### src/rtl/aux_reg_bridge_if.sv
// Signal bundle between the upstream aux-opcode bridge / register file (master side)
// and aux_reg_bridge (slave side).
interface aux_reg_bridge_if;
    logic       aux_active;
    logic       aux_complete;
    logic [7:0] aux_rx_data;
    logic       aux_rx_valid;
    logic       aux_rx_ready;
    logic [7:0] aux_tx_data;
    logic       aux_tx_valid;
    logic       aux_tx_ready;
    logic [7:0] reg_addr;
    logic [7:0] reg_wdata;
    logic       reg_we;
    logic       reg_re;
    logic [7:0] reg_rdata;

    modport slave (
        input  aux_active, aux_rx_data, aux_rx_valid, aux_tx_ready, reg_rdata,
        output aux_complete, aux_rx_ready, aux_tx_data, aux_tx_valid,
               reg_addr, reg_wdata, reg_we, reg_re
    );

    modport master (
        output aux_active, aux_rx_data, aux_rx_valid, aux_tx_ready, reg_rdata,
        input  aux_complete, aux_rx_ready, aux_tx_data, aux_tx_valid,
               reg_addr, reg_wdata, reg_we, reg_re
    );
endinterface

### src/rtl/aux_reg_bridge.sv
// Aux-opcode register bridge: decodes op/addr/len host requests into single-cycle
// register-bus strobes and streams read data back to the host one byte at a time.
module aux_reg_bridge (
    input  logic            clk,
    input  logic            reset,
    aux_reg_bridge_if.slave bus
);

    localparam logic [3:0] IDLE  = 4'd0;
    localparam logic [3:0] OP    = 4'd1;
    localparam logic [3:0] ADDR  = 4'd2;
    localparam logic [3:0] LEN   = 4'd3;
    localparam logic [3:0] WDATA = 4'd4;
    localparam logic [3:0] RREQ  = 4'd5;
    localparam logic [3:0] RWAIT = 4'd6;
    localparam logic [3:0] RSEND = 4'd7;
    localparam logic [3:0] DONE  = 4'd8;
    localparam logic [3:0] DRAIN = 4'd9;

    localparam logic [7:0] OP_WRITE = 8'h57;
    localparam logic [7:0] OP_READ  = 8'h52;

    logic [3:0] state;
    logic [7:0] op;
    logic [7:0] addr_cnt;
    logic [7:0] count;
    logic [7:0] tx_data;
    logic       tx_valid;
    logic [7:0] reg_addr;
    logic [7:0] reg_wdata;
    logic       reg_we;
    logic       reg_re;

    logic in_request;
    logic rx_take;
    logic abort;

    assign in_request = (state == OP) || (state == ADDR) || (state == LEN) || (state == WDATA);
    assign rx_take    = bus.aux_rx_ready && bus.aux_rx_valid;
    // Losing aux_active mid-request drops the transaction; DONE/DRAIN finish on their own.
    assign abort      = !bus.aux_active && (state != IDLE) && (state != DONE) && (state != DRAIN);

    assign bus.aux_rx_ready = in_request && bus.aux_active;
    assign bus.aux_complete = (state == DONE);
    assign bus.aux_tx_data  = tx_data;
    assign bus.aux_tx_valid = tx_valid;
    assign bus.reg_addr     = reg_addr;
    assign bus.reg_wdata    = reg_wdata;
    assign bus.reg_we       = reg_we;
    assign bus.reg_re       = reg_re;

    // NOTE: state is updated with non-blocking assignments so every register samples
    // pre-edge values no matter how the statements below are ordered.
    always_ff @(posedge clk) begin
        if (reset) begin
            state     <= IDLE;
            op        <= 8'h00;
            addr_cnt  <= 8'h00;
            count     <= 8'h00;
            tx_data   <= 8'h00;
            tx_valid  <= 1'b0;
            reg_addr  <= 8'h00;
            reg_wdata <= 8'h00;
            reg_we    <= 1'b0;
            reg_re    <= 1'b0;
        end else begin
            // NOTE: strobes default low every cycle, so a pulse can never stretch.
            reg_we <= 1'b0;
            reg_re <= 1'b0;

            if (abort) begin
                state    <= IDLE;
                tx_valid <= 1'b0;
            end else begin
                case (state)
                    IDLE: begin
                        if (bus.aux_active) state <= OP;
                    end

                    OP: begin
                        if (rx_take) begin
                            op <= bus.aux_rx_data;
                            if (bus.aux_rx_data == OP_WRITE || bus.aux_rx_data == OP_READ)
                                state <= ADDR;
                            else
                                state <= DONE;
                        end
                    end

                    ADDR: begin
                        if (rx_take) begin
                            addr_cnt <= bus.aux_rx_data;
                            state    <= LEN;
                        end
                    end

                    LEN: begin
                        if (rx_take) begin
                            count <= bus.aux_rx_data;
                            if (bus.aux_rx_data == 8'h00) begin
                                state <= DONE;
                            end else if (op == OP_WRITE) begin
                                state <= WDATA;
                            end else begin
                                // reg_re is issued on entry so it is high during RREQ and
                                // the read data lands during RWAIT.
                                state    <= RREQ;
                                reg_re   <= 1'b1;
                                reg_addr <= addr_cnt;
                            end
                        end
                    end

                    WDATA: begin
                        if (rx_take) begin
                            reg_we    <= 1'b1;
                            reg_addr  <= addr_cnt;
                            reg_wdata <= bus.aux_rx_data;
                            addr_cnt  <= addr_cnt + 8'd1;
                            count     <= count - 8'd1;
                            if (count == 8'd1) state <= DONE;
                        end
                    end

                    RREQ: begin
                        state <= RWAIT;
                    end

                    RWAIT: begin
                        tx_data  <= bus.reg_rdata;
                        tx_valid <= 1'b1;
                        state    <= RSEND;
                    end

                    RSEND: begin
                        if (bus.aux_tx_ready) begin
                            tx_valid <= 1'b0;
                            addr_cnt <= addr_cnt + 8'd1;
                            count    <= count - 8'd1;
                            if (count == 8'd1) begin
                                state <= DONE;
                            end else begin
                                state    <= RREQ;
                                reg_re   <= 1'b1;
                                reg_addr <= addr_cnt + 8'd1;
                            end
                        end
                    end

                    DONE: begin
                        state <= DRAIN;
                    end

                    DRAIN: begin
                        if (!bus.aux_active) state <= IDLE;
                    end

                    default: begin
                        state <= IDLE;
                    end
                endcase
            end
        end
    end

endmodule
### src/flat_wrapper.sv
// flat-port wrapper written by rule: the top's interface ports become plain ports
module aux_reg_bridge_flat 
  (clk, reset, bus_aux_active, bus_aux_rx_data, bus_aux_rx_valid, bus_aux_tx_ready, bus_reg_rdata, bus_aux_complete, bus_aux_rx_ready, bus_aux_tx_data, bus_aux_tx_valid, bus_reg_addr, bus_reg_wdata, bus_reg_we, bus_reg_re);
  aux_reg_bridge_if bus_i ();
  input  logic clk;
  input  logic reset;
  input wire logic [$bits(bus_i.aux_active)-1:0] bus_aux_active;
  input wire logic [$bits(bus_i.aux_rx_data)-1:0] bus_aux_rx_data;
  input wire logic [$bits(bus_i.aux_rx_valid)-1:0] bus_aux_rx_valid;
  input wire logic [$bits(bus_i.aux_tx_ready)-1:0] bus_aux_tx_ready;
  input wire logic [$bits(bus_i.reg_rdata)-1:0] bus_reg_rdata;
  output wire logic [$bits(bus_i.aux_complete)-1:0] bus_aux_complete;
  output wire logic [$bits(bus_i.aux_rx_ready)-1:0] bus_aux_rx_ready;
  output wire logic [$bits(bus_i.aux_tx_data)-1:0] bus_aux_tx_data;
  output wire logic [$bits(bus_i.aux_tx_valid)-1:0] bus_aux_tx_valid;
  output wire logic [$bits(bus_i.reg_addr)-1:0] bus_reg_addr;
  output wire logic [$bits(bus_i.reg_wdata)-1:0] bus_reg_wdata;
  output wire logic [$bits(bus_i.reg_we)-1:0] bus_reg_we;
  output wire logic [$bits(bus_i.reg_re)-1:0] bus_reg_re;
  assign bus_i.aux_active = bus_aux_active;
  assign bus_i.aux_rx_data = bus_aux_rx_data;
  assign bus_i.aux_rx_valid = bus_aux_rx_valid;
  assign bus_i.aux_tx_ready = bus_aux_tx_ready;
  assign bus_i.reg_rdata = bus_reg_rdata;
  assign bus_aux_complete = bus_i.aux_complete;
  assign bus_aux_rx_ready = bus_i.aux_rx_ready;
  assign bus_aux_tx_data = bus_i.aux_tx_data;
  assign bus_aux_tx_valid = bus_i.aux_tx_valid;
  assign bus_reg_addr = bus_i.reg_addr;
  assign bus_reg_wdata = bus_i.reg_wdata;
  assign bus_reg_we = bus_i.reg_we;
  assign bus_reg_re = bus_i.reg_re;
  aux_reg_bridge u_core (.clk(clk), .reset(reset), .bus(bus_i));
endmodule
### config.mk
export PLATFORM = ihp-sg13g2
export DESIGN_NAME = aux_reg_bridge_flat
export DESIGN_NICKNAME = d
export VERILOG_FILES = /design/src/rtl/aux_reg_bridge_if.sv /design/src/rtl/aux_reg_bridge.sv /design/src/flat_wrapper.sv
export SDC_FILE = /design/constraint.sdc
export NUM_CORES = 1
export LEC_CHECK = 0
export ABC_AREA = 1
export BUFFER_PORTS_ARGS = -buffer_cell sg13g2_buf_4
export CAP_MARGIN = 25
export CELL_PAD_IN_SITES_DETAIL_PLACEMENT = 1
export CELL_PAD_IN_SITES_GLOBAL_PLACEMENT = 2
export CORE_MARGIN = 24
export CORE_UTILIZATION = 37
export CTS_BUF_LIST = sg13g2_buf_2
export CTS_CLUSTER_DIAMETER = 50
export CTS_CLUSTER_SIZE = 4
export DETAILED_ROUTE_END_ITERATION = 12
export PLACE_DENSITY = 0.88
export SKIP_CTS_REPAIR_TIMING = 1
export SLEW_MARGIN = 20
export SYNTH_ARGS = -nofsm -noshare
export SYNTH_HDL_FRONTEND = slang
export SYNTH_SLANG_ARGS = --single-unit
### constraint.sdc
create_clock -name clk -period 1.9 [get_ports clk]
set_clock_uncertainty 0.15 [all_clocks]
set_input_delay 0.19 -clock clk [delete_from_list [all_inputs] [get_ports clk]]
set_output_delay 0.19 -clock clk [all_outputs]
set_load 0.01 [all_outputs]
==> results of run 1 <==
## through the flow
| stage | setup slack, ps | cell area, sq um | hold WS [ps] |
|---|---|---|---|
| finish | 140 | 7230 | 15.9 |
| CTS | 114 | 6970 | -109 |
| global route | 17.2 | 7230 | 0.623 |
| detailed placement | 165 | 6880 | 133 |
| floorplan | 578 | 6130 | 98.7 |
| global placement | 297 | 6880 | 130 |
## worst register-to-register path, stage delays in order (launching register included)
cell and delay [ps]:
dfrbpq_1 260, nor2_2 130, nand2_2 160, nand2_2 70
nand3_1 110, buf_2 150, a21oi_2 120, nand2_2 140
buf_1 180, nor2_2 70, a21oi_1 40, nor2_1 60
## sequential cells by signal, summed over array words and instances (netlist names)
signal and cells:
u_core.addr_cnt 8, u_core.bus.aux_tx_data 8, u_core.bus.aux_tx_valid 1, u_core.bus.reg_addr 8
u_core.bus.reg_re 1, u_core.bus.reg_wdata 8, u_core.bus.reg_we 1, u_core.count 8
u_core.op 8, u_core.state 4
## routing by layer
layer,GRT usage,routed length [um],share of wire
Metal4,0,241,0.019
Metal2,0.150,6880,0.55
Metal3,0.0904,5490,0.44
Metal5,0,0,0
## power groups by stage
stage                     logic, mW  registers, mW  clock network [mW]
after global placement         1.04           2.00                   0
after detailed placement       1.07           2.01                   0
after CTS                      1.08           1.97               0.368
after floorplan               0.730           1.99                   0
after global routing           1.24           1.98               0.404
final                          1.10           1.97               0.349
## logic make-up (layout without fill, tap and decap cells)
| logic type | Yosys count | after routing | synth area share |
|---|---|---|---|
| other cells | 1 | 55 | 0.00127 |
| simple gates | 200 | 200 | 0.286 |
| xor+xnor | 10 | 10 | 0.0253 |
| compound gates | 91 | 91 | 0.146 |
| flops | 55 | 55 | 0.470 |
| buf+inv | 64 | 149 | 0.0715 |
## placed cells by master (no fill, tap or decap)
cell,synthesis,final
nand3_1,20,20
nand4_1,1,1
xnor2_1,10,10
buf_4,3,49
a21oi_2,2,2
a21oi_1,55,55
buf_2,5,11
nand2b_1,5,5
o21ai_1,33,33
dlygate4sd3_1,0,16
nor2b_1,14,14
nand2b_2,1,1
buf_1,6,22
tiehi,1,55
nor2_2,8,8
a22oi_1,1,1
dfrbpq_1,55,55
nor4_1,2,2
inv_1,47,48
nand2_2,4,4
inv_2,3,3
nand2_1,60,60
nor3_2,1,1
nor2_1,63,63
nor3_1,18,18
nor2b_2,3,3
## worst max path at each step
stage                                       from  depth (start not counted)  slack [ps]                             endpoint
floorplan           u_core.state[0]$_SDFFE_PP0P_                         11         580      u_core.addr_cnt[7]$_SDFFE_PP0P_
global placement    u_core.state[0]$_SDFFE_PP0P_                         10         300  u_core.bus.reg_addr[0]$_SDFFE_PP0P_
detailed placement  u_core.state[0]$_SDFFE_PP0P_                         11         160         u_core.count[1]$_SDFFE_PP0P_
CTS                 u_core.state[0]$_SDFFE_PP0P_                         11         110         u_core.count[1]$_SDFFE_PP0P_
global route        u_core.state[0]$_SDFFE_PP0P_                         11          20         u_core.count[2]$_SDFFE_PP0P_
finish              u_core.state[0]$_SDFFE_PP0P_                         11         140         u_core.count[1]$_SDFFE_PP0P_
## Yosys cell counts
master / n / area, sq um
a21oi_1: 55 / 499
a21oi_2: 2 / 29.0
a22oi_1: 1 / 10.8
buf_1: 6 / 43.5
buf_2: 5 / 45.4
buf_4: 3 / 43.5
dfrbpq_1: 55 / 2690
inv_1: 47 / 256
inv_2: 3 / 21.8
nand2_1: 60 / 435
nand2_2: 4 / 43.5
nand2b_1: 5 / 45.4
nand2b_2: 1 / 14.5
nand3_1: 20 / 181
nand4_1: 1 / 10.9
nor2_1: 63 / 457
nor2_2: 8 / 87.1
nor2b_1: 14 / 127
nor2b_2: 3 / 38.1
nor3_1: 18 / 163
nor3_2: 1 / 16.3
nor4_1: 2 / 21.8
o21ai_1: 33 / 299
tiehi: 1 / 7.26
xnor2_1: 10 / 145
## layout make-up
class	instances	area [sq um]	area share
Sequential cell	55	2690	0.372
Multi-Input combinational cell	301	2630	0.363
Timing Repair Buffer	89	1150	0.159
Tie cell	55	399	0.0552
Inverter	50	278	0.0384
Clock buffer	9	81.6	0.0113
Clock inverter	1	5.44	0.000752
==> results list, run 1 <==
- The mapped netlist covers 5740 sq um.
- In this run the standard cell core region covers 15000 sq um.
- The tool flagged a number of max-cap violations equal to 0.
- Clock transition at path regs: 90 ps
- Data arrival time at the worst-slack endpoint: roughly 1800 ps
- Synthesized instance count: 421
* Launch point of the worst hold path: bus_aux_rx_data[6]
* Worst-Margin Slew: 228 ps
* Final worst path period need: 1760 ps
- Compared with the post-synthesis result, the final layout area differs by 26.1%.
- After synthesis, the mean cell area works out to 13.6 sq um.
- The max-fanout violation count was 0.
* Worst path slowest cell: dfrbpq_1
- TritonCTS Buffers: 9
* TritonCTS clock tree: built
- Post-DR wirelength/cell: ~23 um
- In the finished design, the share of the clock period the worst path needs comes to 0.926.
- Kind of start point of the critical path: register
- Accumulated negative setup slack: 0 ps
- Post-Route WL: between 10 and 15 mm
* Sequential element share of the synthesized area: 0.470
* Die Y-Extent: between 150 and 200 um
- Vias in the first global route: 3170
- In this run the number of H-tree levels came out at 3.
- The net count of the finished layout is approximately 580.
- Across all register-to-register paths, the minimum setup slack is 140 ps.
- Slew headroom: 0.909
* Initial antenna violation count: 0
- In the routed design, unresolved DRC markers number 0.
* Critical path buffers and inverters: 2
- Placed instance count: 534
- The share of total power dissipated in sequential elements is 0.577.
- Hold-critical path depth: 3
- The number of failing hold endpoints at the final stage came to 0.
- Capture instance of the worst register-to-register path: u_core.count[1]$_SDFFE_PP0P_
* Class of the most critical hold timing path: in -> reg
* Area enclosed by the die boundary: 29800 sq um
* Number of top-level design ports: 50
- First-pass iteration count of the detailed router: 4
- Across the VDD grid, the largest voltage drop is around 0.0086 V.
- The count of nets left with antenna violations once routing finished came out at 0.
- Setup violations remaining at the end of the flow were counted as 0.
- Power spread over the standard cell area amounts to about 470 nW/um^2.
- Clk sink count: 55
* Leak: 463 nW
* Clock Latency Late Sink: 280 ps
- Maximum number of pins on one net before global-route repair: 9
- Series of cell instances along the critical path: nor2_2 -> nand2_2 -> nand2_2 -> nand3_1 -> buf_2 -> a21oi_2 -> nand2_2 -> buf_1 -> nor2_2 -> a21oi_1 -> nor2_1
* Required time reported for the critical path endpoint: between 1500 and 2000 ps
- Reg-to-reg startpoint: u_core.state[0]$_SDFFE_PP0P_
* Initial Utilization: 0.382
* Die extent in x: 173 um
- Net switching power: 0.998 mW
* Last weighted congestion value of the routability-driven placer: 0.499
- Among the stages of the critical path, the cell type that occurs most often is nand2_2.
- STA classifies the critical path endpoint as a register.
- No sink is reached through more buffers than the 2 on the longest clock path.
- Worst-case hold path end point: u_core.op[6]$_SDFFE_PP0P_
- The initialized floorplan defines 32 standard-cell rows.
- Depth of the most critical reg-to-reg path: 11
* Final Max Tran Viols: 0
- Number of fillers in the final layout: between 1000 and 1500
* Maximum clock frequency: about 570 MHz
- The detailed router finished its first iteration with 179 violations.
- Global-route congestion overflow total: 0
- Total track usage: 0.0584
- Switching power as a share of total power: 0.292
- Measured on the finished design, the core utilization comes to 0.481.
- Internal power contribution: 2.42 mW
- The count of cells in the finished layout, fillers not included, comes to 560.
- Dpl hpwl: 10.1 mm
- The first global-routing pass estimated 19.9 mm of wire.
* Max incr delay on CP: 260 ps
- In the final layout, the share of cells above drive strength 1 is 0.146.
* Setup repair after global routing missed its margin: no
- Number of diodes: 0
* Design Power: 3.41 mW
- Summing over every cut layer, the via total after detailed routing is between 3000 and 4000.
- Unique masters post-synth: 25
* Via/cell ratio: 5.37
- During placement, the flow inserted port buffers numbering 49.
* Proportion of power drawn by the clock network: 0.102
- The flow ran to the end, and the final reports show no timing, DRC or antenna violations.
- The flow inserted 0 tap cells.
- Top fanout value on the critical path: 8
- Synthesis inferred 55 register bits.
* Relative contribution of combinational cells to total power: 0.321
- Cell family contributing the most delay on the critical path: simple AND/OR/NAND/NOR gates
- Worst setup path category: reg -> reg
- Count of warnings emitted by yosys: 1
* Clock root buffer: buf_2
No activity file was read; power rests on OpenSTA's default activity.
==> run 2: changes to the inputs <==
CORE_UTILIZATION = 33   (was 37)
PLACE_DENSITY = 0.84   (was 0.88)
TNS_END_PERCENT = 30   (was unset)
clock period = 1.57 ns   (was 1.9 ns; I/O delays follow)
==> results list, run 2 (synthesis results as in run 1) <==
- The worst setup path is launched from a register.
- Launch point of the worst hold path: bus_aux_rx_data[3]
- Of the total power, the clock network draws 0.097.
- Pre-CTS worst setup slack: -18.2 ps
- After floorplanning, the core was sized to cover 16900 sq um.
- For the worst setup path, the data required time is about 1600 ps.
- WL Metal3: 5.76 mm
- Die Y-Extent: between 150 and 200 um
- In this run the critical register-to-register path is captured at u_core.count[2]$_SDFFE_PP0P_.
- STA classifies the critical path endpoint as a register.
- For the pin with the worst max-slew slack, the measured transition is 219 ps.
- Vias after detailed routing: 3122
* Worst-case hold path end point: u_core.op[3]$_SDFFE_PP0P_
* Via/cell ratio: between 5 and 6
- First-pass iteration count of the detailed router: 5
* Switching power as a share of total power: 0.291
* Global-route congestion overflow total: 0
* Peak ir drop on the vdd network: 0.0171 V
- Period utilization: 0.966
- The kind of cell with the highest combined delay along the critical path is simple AND/OR/NAND/NOR gates.
- Relative contribution of combinational cells to total power: 0.346
- The count of buffers added on input and output ports is 49.
* Initial Utilization: 0.339
- Across every metal layer, demand over resource in global routing totals 0.0558.
- Pins over their fanout limit: 0
- Along the worst hold path, the cell count comes to 4.
- Final net count: 615
- The later pin in the worst-skew pair is clocked with a latency of between 200 and 300 ps.
* Dpl hpwl: between 10 and 15 mm
- Metal4 Wirelength: ~250 um
- Initial antenna violation count: 0
* Top fanout value on the critical path: 8
- After layout, the minimum clock period comes to roughly 1500 ps.
- Number of tap instances: 0
- For this run, the top clock speed supported by timing is between 600 and 700 MHz.
- Post-DR wirelength/cell: roughly 22 um
* Depth of the most critical reg-to-reg path: 12
* Number of fillers in the final layout: 1254
- The analysis attributes to cell leakage a power of ~550 nW.
- Area added between synthesis and finish: 33.7%
- Worst setup path category: reg -> reg
* Class of the most critical hold timing path: in -> reg
- Series of cell instances along the critical path: nor2_2 -> nand2_2 -> nand2_2 -> nand3_1 -> buf_4 -> a21oi_2 -> nand2_2 -> buf_8 -> buf_16 -> nor2_2 -> a21oi_2 -> nor2_2
* Internal power contribution: 3.04 mW
* Max incr delay on CP: 240 ps
- Drt first-iter violations: 167
* TritonCTS clock tree: built
- The count of final max-slew check failures is 0.
* Maximum number of buffers from clock root to sink: 2
- Net switching power: 1.25 mW
- Metal2 routed wirelength after detailed routing: around 7.1 mm
- The multi-input combinational cells in the finished layout cover a total of 2670 sq um.
* Clock root buffer: buf_2
* Design Power: 4.29 mW
- In this run, CTS created clock tree buffers numbering 9.
- The library cell used most frequently in the layout, excluding fill and tap cells, is nor2_1.
* Clock transition at path regs: approximately 80 ps
- The floorplan step set the die width to 180 um.
* Proportion of layout cells with a drive suffix above 1: 0.185
- For this run, design rule violations remaining after detail routing come to 0.
- Area enclosed by the die boundary: between 30000 and 40000 sq um
- The number of failing hold endpoints at the final stage is 0.
- In this run the number of H-tree levels came out at 3.
- Headroom to the max-slew limit came out at 0.913.
* Vias in the first global route: 3257
- Site Rows: 34
- Entering global routing, the biggest net connects 9 pins.
- Worst Slack Setup Final: 52.8 ps
- Finish-stage setup viols: 0
* First-pass GRT wire length: 20.3 mm
- Register share of total power: 0.556
- For this design the ratio of total power to cell area is about 560 nW/um^2.
- For this design the top-level I/O count stands at 50.
- Setup repair after global routing could not meet its margin everywhere.
- Leaving out fill and tap cells, the most frequent cells in the layout are nor2_1, nand2_1, tiehi.
- Clk sink count: 55
- After detailed routing, the total wire length is 13.1 mm.
- The congestion estimate from routability-driven global placement came to 0.493.
* Remaining number of nets flagged by the antenna check after routing: 0
* Critical path buffers and inverters: 3
* Max-capacitance violation count: 0
- Number of diodes: 0
* Reg-to-reg startpoint: u_core.state[0]$_SDFFE_PP0P_
- Flip-flop and latch area: approximately 2700 sq um
* Data arrival time at the worst-slack endpoint: 1530 ps
- Status: complete, no violations
* Worst path slowest cell: dfrbpq_2
* Slack of the worst reg-to-reg path: between 50 and 60 ps
## run 2: through the flow
stage	util	TNS [ps]	area (sq um)	cells	hold WS [ps]
6_report	0.454	0	7670	593	33.0
3_5_place_dp	0.415	-75.1	7020	545	132
3_3_place_gp	0.415	0	7020	545	128
5_1_grt	0.454	-1190	7670	593	26.9
4_1_cts	0.420	-694	7110	555	-135
2_1_floorplan	-	0	6130	475	65.7
## run 2: cell type report
| cell class | count | area share |
|---|---|---|
| multi-input combinational | 301 | 0.348 |
| clock inverter | 1 | 0.000709 |
| clock buffer | 9 | 0.0106 |
| inverter | 50 | 0.0371 |
| timing repair buffer | 122 | 0.200 |
| tie | 55 | 0.0520 |
| sequential | 55 | 0.352 |
## run 2: worst min-delay path: cells and delay by family
kind / cells / cell delay [ps]
buffers and inverters: 3 / 210
AOI/OAI and AO/OA: 1 / 70
## run 2: worst max-delay path by stage
| stage | slack (ps) | depth (start not counted) | from | endpoint |
|---|---|---|---|---|
| floorplan | 250 | 11 | u_core.state[0]$_SDFFE_PP0P_ | u_core.addr_cnt[7]$_SDFFE_PP0P_ |
| global placement | 40 | 10 | u_core.state[0]$_SDFFE_PP0P_ | u_core.bus.reg_wdata[3]$_SDFFE_PP0P_ |
| detailed placement | -20 | 10 | u_core.state[0]$_SDFFE_PP0P_ | u_core.bus.reg_wdata[3]$_SDFFE_PP0P_ |
| CTS | -70 | 10 | u_core.state[0]$_SDFFE_PP0P_ | u_core.bus.reg_wdata[3]$_SDFFE_PP0P_ |
| global route | -70 | 11 | u_core.state[2]$_SDFFE_PP0P_ | u_core.bus.reg_addr[0]$_SDFFE_PP0P_ |
| finish | 50 | 12 | u_core.state[0]$_SDFFE_PP0P_ | u_core.count[2]$_SDFFE_PP0P_ |
## run 2: per-layer routing
metal | part of all wire | global-route usage
Metal2 | 0.54 | 0.143
Metal3 | 0.44 | 0.0855
Metal4 | 0.019 | 0.000993
Metal5 | 0 | 0
## run 2: power groups by stage
stage | logic (mW) | registers (mW) | clock network, mW
after global routing | 1.67 | 2.41 | 0.498
after CTS | 1.35 | 2.38 | 0.450
after global placement | 1.32 | 2.42 | 0
final | 1.49 | 2.39 | 0.418
after floorplan | 0.883 | 2.41 | 0
after detailed placement | 1.34 | 2.43 | 0
==> run 3: changes to the inputs <==
CORE_UTILIZATION = 30   (was 33)
CTS_BUF_LIST = unset   (was sg13g2_buf_2)
PLACE_DENSITY = 0.77   (was 0.84)
==> results list, run 3 (synthesis results as in run 1) <==
- Status: complete, no violations
- For this design, the slowest cell found on the critical path is dfrbpq_2.
- DRC: 0
- Area added between synthesis and finish: 31.8%
- Net switching power: 1.28 mW
- The H-tree generated during clock tree synthesis spans 3 levels.
- For this configuration, the core starts out at a cell density of 0.314.
* Relative contribution of combinational cells to total power: 0.337
- Maximum number of pins on one net before global-route repair: 9
* First-pass GRT wire length: about 21 mm
- Proportion of power drawn by the clock network: 0.121
* Number of non-filler instances in the completed layout: between 500 and 600
* Series of cell instances along the critical path: inv_1 -> nand2_1 -> nand2_2 -> nand2_2 -> nand3_1 -> buf_4 -> a21oi_2 -> nand2_2 -> nor2b_2 -> buf_8 -> nand2_2 -> nor2b_1
- Final hold slack: roughly 2.4 ps
- Most used cells in the layout excluding fill and tap cells: buf_4, a21oi_1, tiehi
- Core area: 18300 sq um
* Post-route cell area: 7560 sq um
- The number of placed instances, taps included, is ~550.
- In this run the static leakage power is 644 nW.
- The number of global-route vias before repair came to between 3000 and 4000.
- The first detailed-routing pass took 4 iterations.
* Post-DR wirelength/cell: between 20 and 25 um
- Clk sink count: 55
- Pins over their fanout limit: 0
- Final worst path period need: 1490 ps
* Finish-stage setup viols: 0
* Top fanout value on the critical path: 7
- Across every metal layer, demand over resource in global routing totals 0.0525.
- Die Y-Extent: 186 um
- For this block, the via count after detailed routing is 3064.
* Site Rows: 35
- Area enclosed by the die boundary: 34700 sq um
- Internal power contribution: 3.14 mW
- Metal4 Wirelength: 129 um
- Final net count: 606
- Data arrival time at the worst-slack endpoint: 1470 ps
* Number of top-level design ports: 50
* Clock transition at path regs: ~50 ps
- Design Power: ~4.4 mW
- For this run, the share of the core covered by cells in the final layout is 0.414.
- The number of failing hold endpoints at the final stage was 0.
* Kind of start point of the critical path: register
- TritonCTS built the clock tree.
- Max-capacitance violation count: 0
- The worst-case IR drop observed on VDD is 0.00922 V.
- Of the cells placed in the final design, the portion with a size suffix greater than 1 is 0.204.
- Number of tap instances: 0
- Worst-Margin Slew: 284 ps
* Initial antenna violation count: 0
* Register share of total power: 0.542
- For this run the aggregate overflow at the end of global routing stands at 0.
- Among cell families on the critical path, the largest total delay comes from simple AND/OR/NAND/NOR gates.
- Slew headroom: 0.887
* Commonest non-fill, non-tap cell in the layout: buf_4
- Dividing the final minimum period by the clock period gives 0.950.
* Critical path buffers and inverters: 3
* # port buffers: 49
- The routed design uses between 5 and 6 mm of Metal3 wire.
* Drt first-iter violations: 160
* Number of fillers in the final layout: 1375
- Maximum number of buffers from clock root to sink: 2
* Required time reported for the critical path endpoint: 1550 ps
- Class of the most critical hold timing path: in -> reg
* Last weighted congestion value of the routability-driven placer: 0.492
- The clock reaches the later pin of the worst-skew pair after 240 ps.
* Max incr delay on CP: 240 ps
- Dpl hpwl: 10.8 mm
* Clock root buffer: buf_4
- The number of clock buffers added by TritonCTS is 9.
- Post-Route WL: 13.5 mm
- Post-Place Cell Area: 7010 sq um
- Most prevalent standard cell on the critical path: nand2_2
- Final Max Tran Viols: 0
- In the routed layout, each cell is associated on average with a via count of 5.25.
- Of the total power, the share spent switching nets is 0.290.
- Power Dens Cells: 585 nW/um^2
* Die extent in x: 186 um
* Remaining number of nets flagged by the antenna check after routing: 0
- Worst setup path category: reg -> reg
- Kind of end point of the critical path: register
* Number of diodes: 0
- Metal2 routed wirelength after detailed routing: 7.51 mm
* Maximum clock frequency: 670 MHz
- Setup repair after global routing missed its margin: yes
[run 3: path summary, 6_finish.rpt]
| path | start | to | slack [ps] | depth (start not counted) |
|---|---|---|---|---|
| min | bus_aux_rx_data[0] | u_core.op[0]$_SDFFE_PP0P_ | 2 | 3 |
| min reg2reg | u_core.bus.aux_tx_data[3]$_SDFFE_PP0P_ | u_core.bus.aux_tx_data[3]$_SDFFE_PP0P_ | 140 | 2 |
| max | u_core.state[0]$_SDFFE_PP0P_ | u_core.bus.reg_addr[0]$_SDFFE_PP0P_ | 80 | 12 |
| max reg2reg | u_core.state[0]$_SDFFE_PP0P_ | u_core.bus.reg_addr[0]$_SDFFE_PP0P_ | 80 | 12 |
[run 3: power by group through the flow]
stage	Sequential, mW	Clock [mW]	Combinational (mW)
2_1_floorplan	2.41	0	0.883
3_3_place_gp	2.42	0	1.33
3_5_place_dp	2.43	0	1.35
4_1_cts	2.39	0.561	1.36
5_1_grt	2.42	0.614	1.68
6_report	2.40	0.535	1.49
[run 3: area by class of cell]
type	count	area, sq um	area share
inverter	50	287	0.0379
clock buffer	9	131	0.0173
tie	55	399	0.0528
clock inverter	1	5.44	0.000720
timing repair buffer	113	1340	0.177
sequential	55	2700	0.357
multi-input combinational	301	2700	0.357
[run 3: worst reg2reg max path, delay by kind of cell, from the launching register on]
family / cells / stage delay (ps)
buffers and inverters: 3 / 300
AND/OR/NAND/NOR: 8 / 600
flip-flops: 1 / 240
AO/OA/AOI/OAI: 1 / 100
[run 3: metrics by stage]
step                TNS [ps]  setup WS [ps]
floorplan                  0            248
global placement           0           66.2
detailed placement     -23.2          -14.7
CTS                     -289          -38.1
global route            -299          -29.1
finish                     0           78.1
[run 3: layer usage]
metal / global-route usage / share of wire
Metal5: 0 / 0
Metal2: 0.133 / 0.56
Metal3: 0.0829 / 0.43
Metal4: 0 / 0.0095
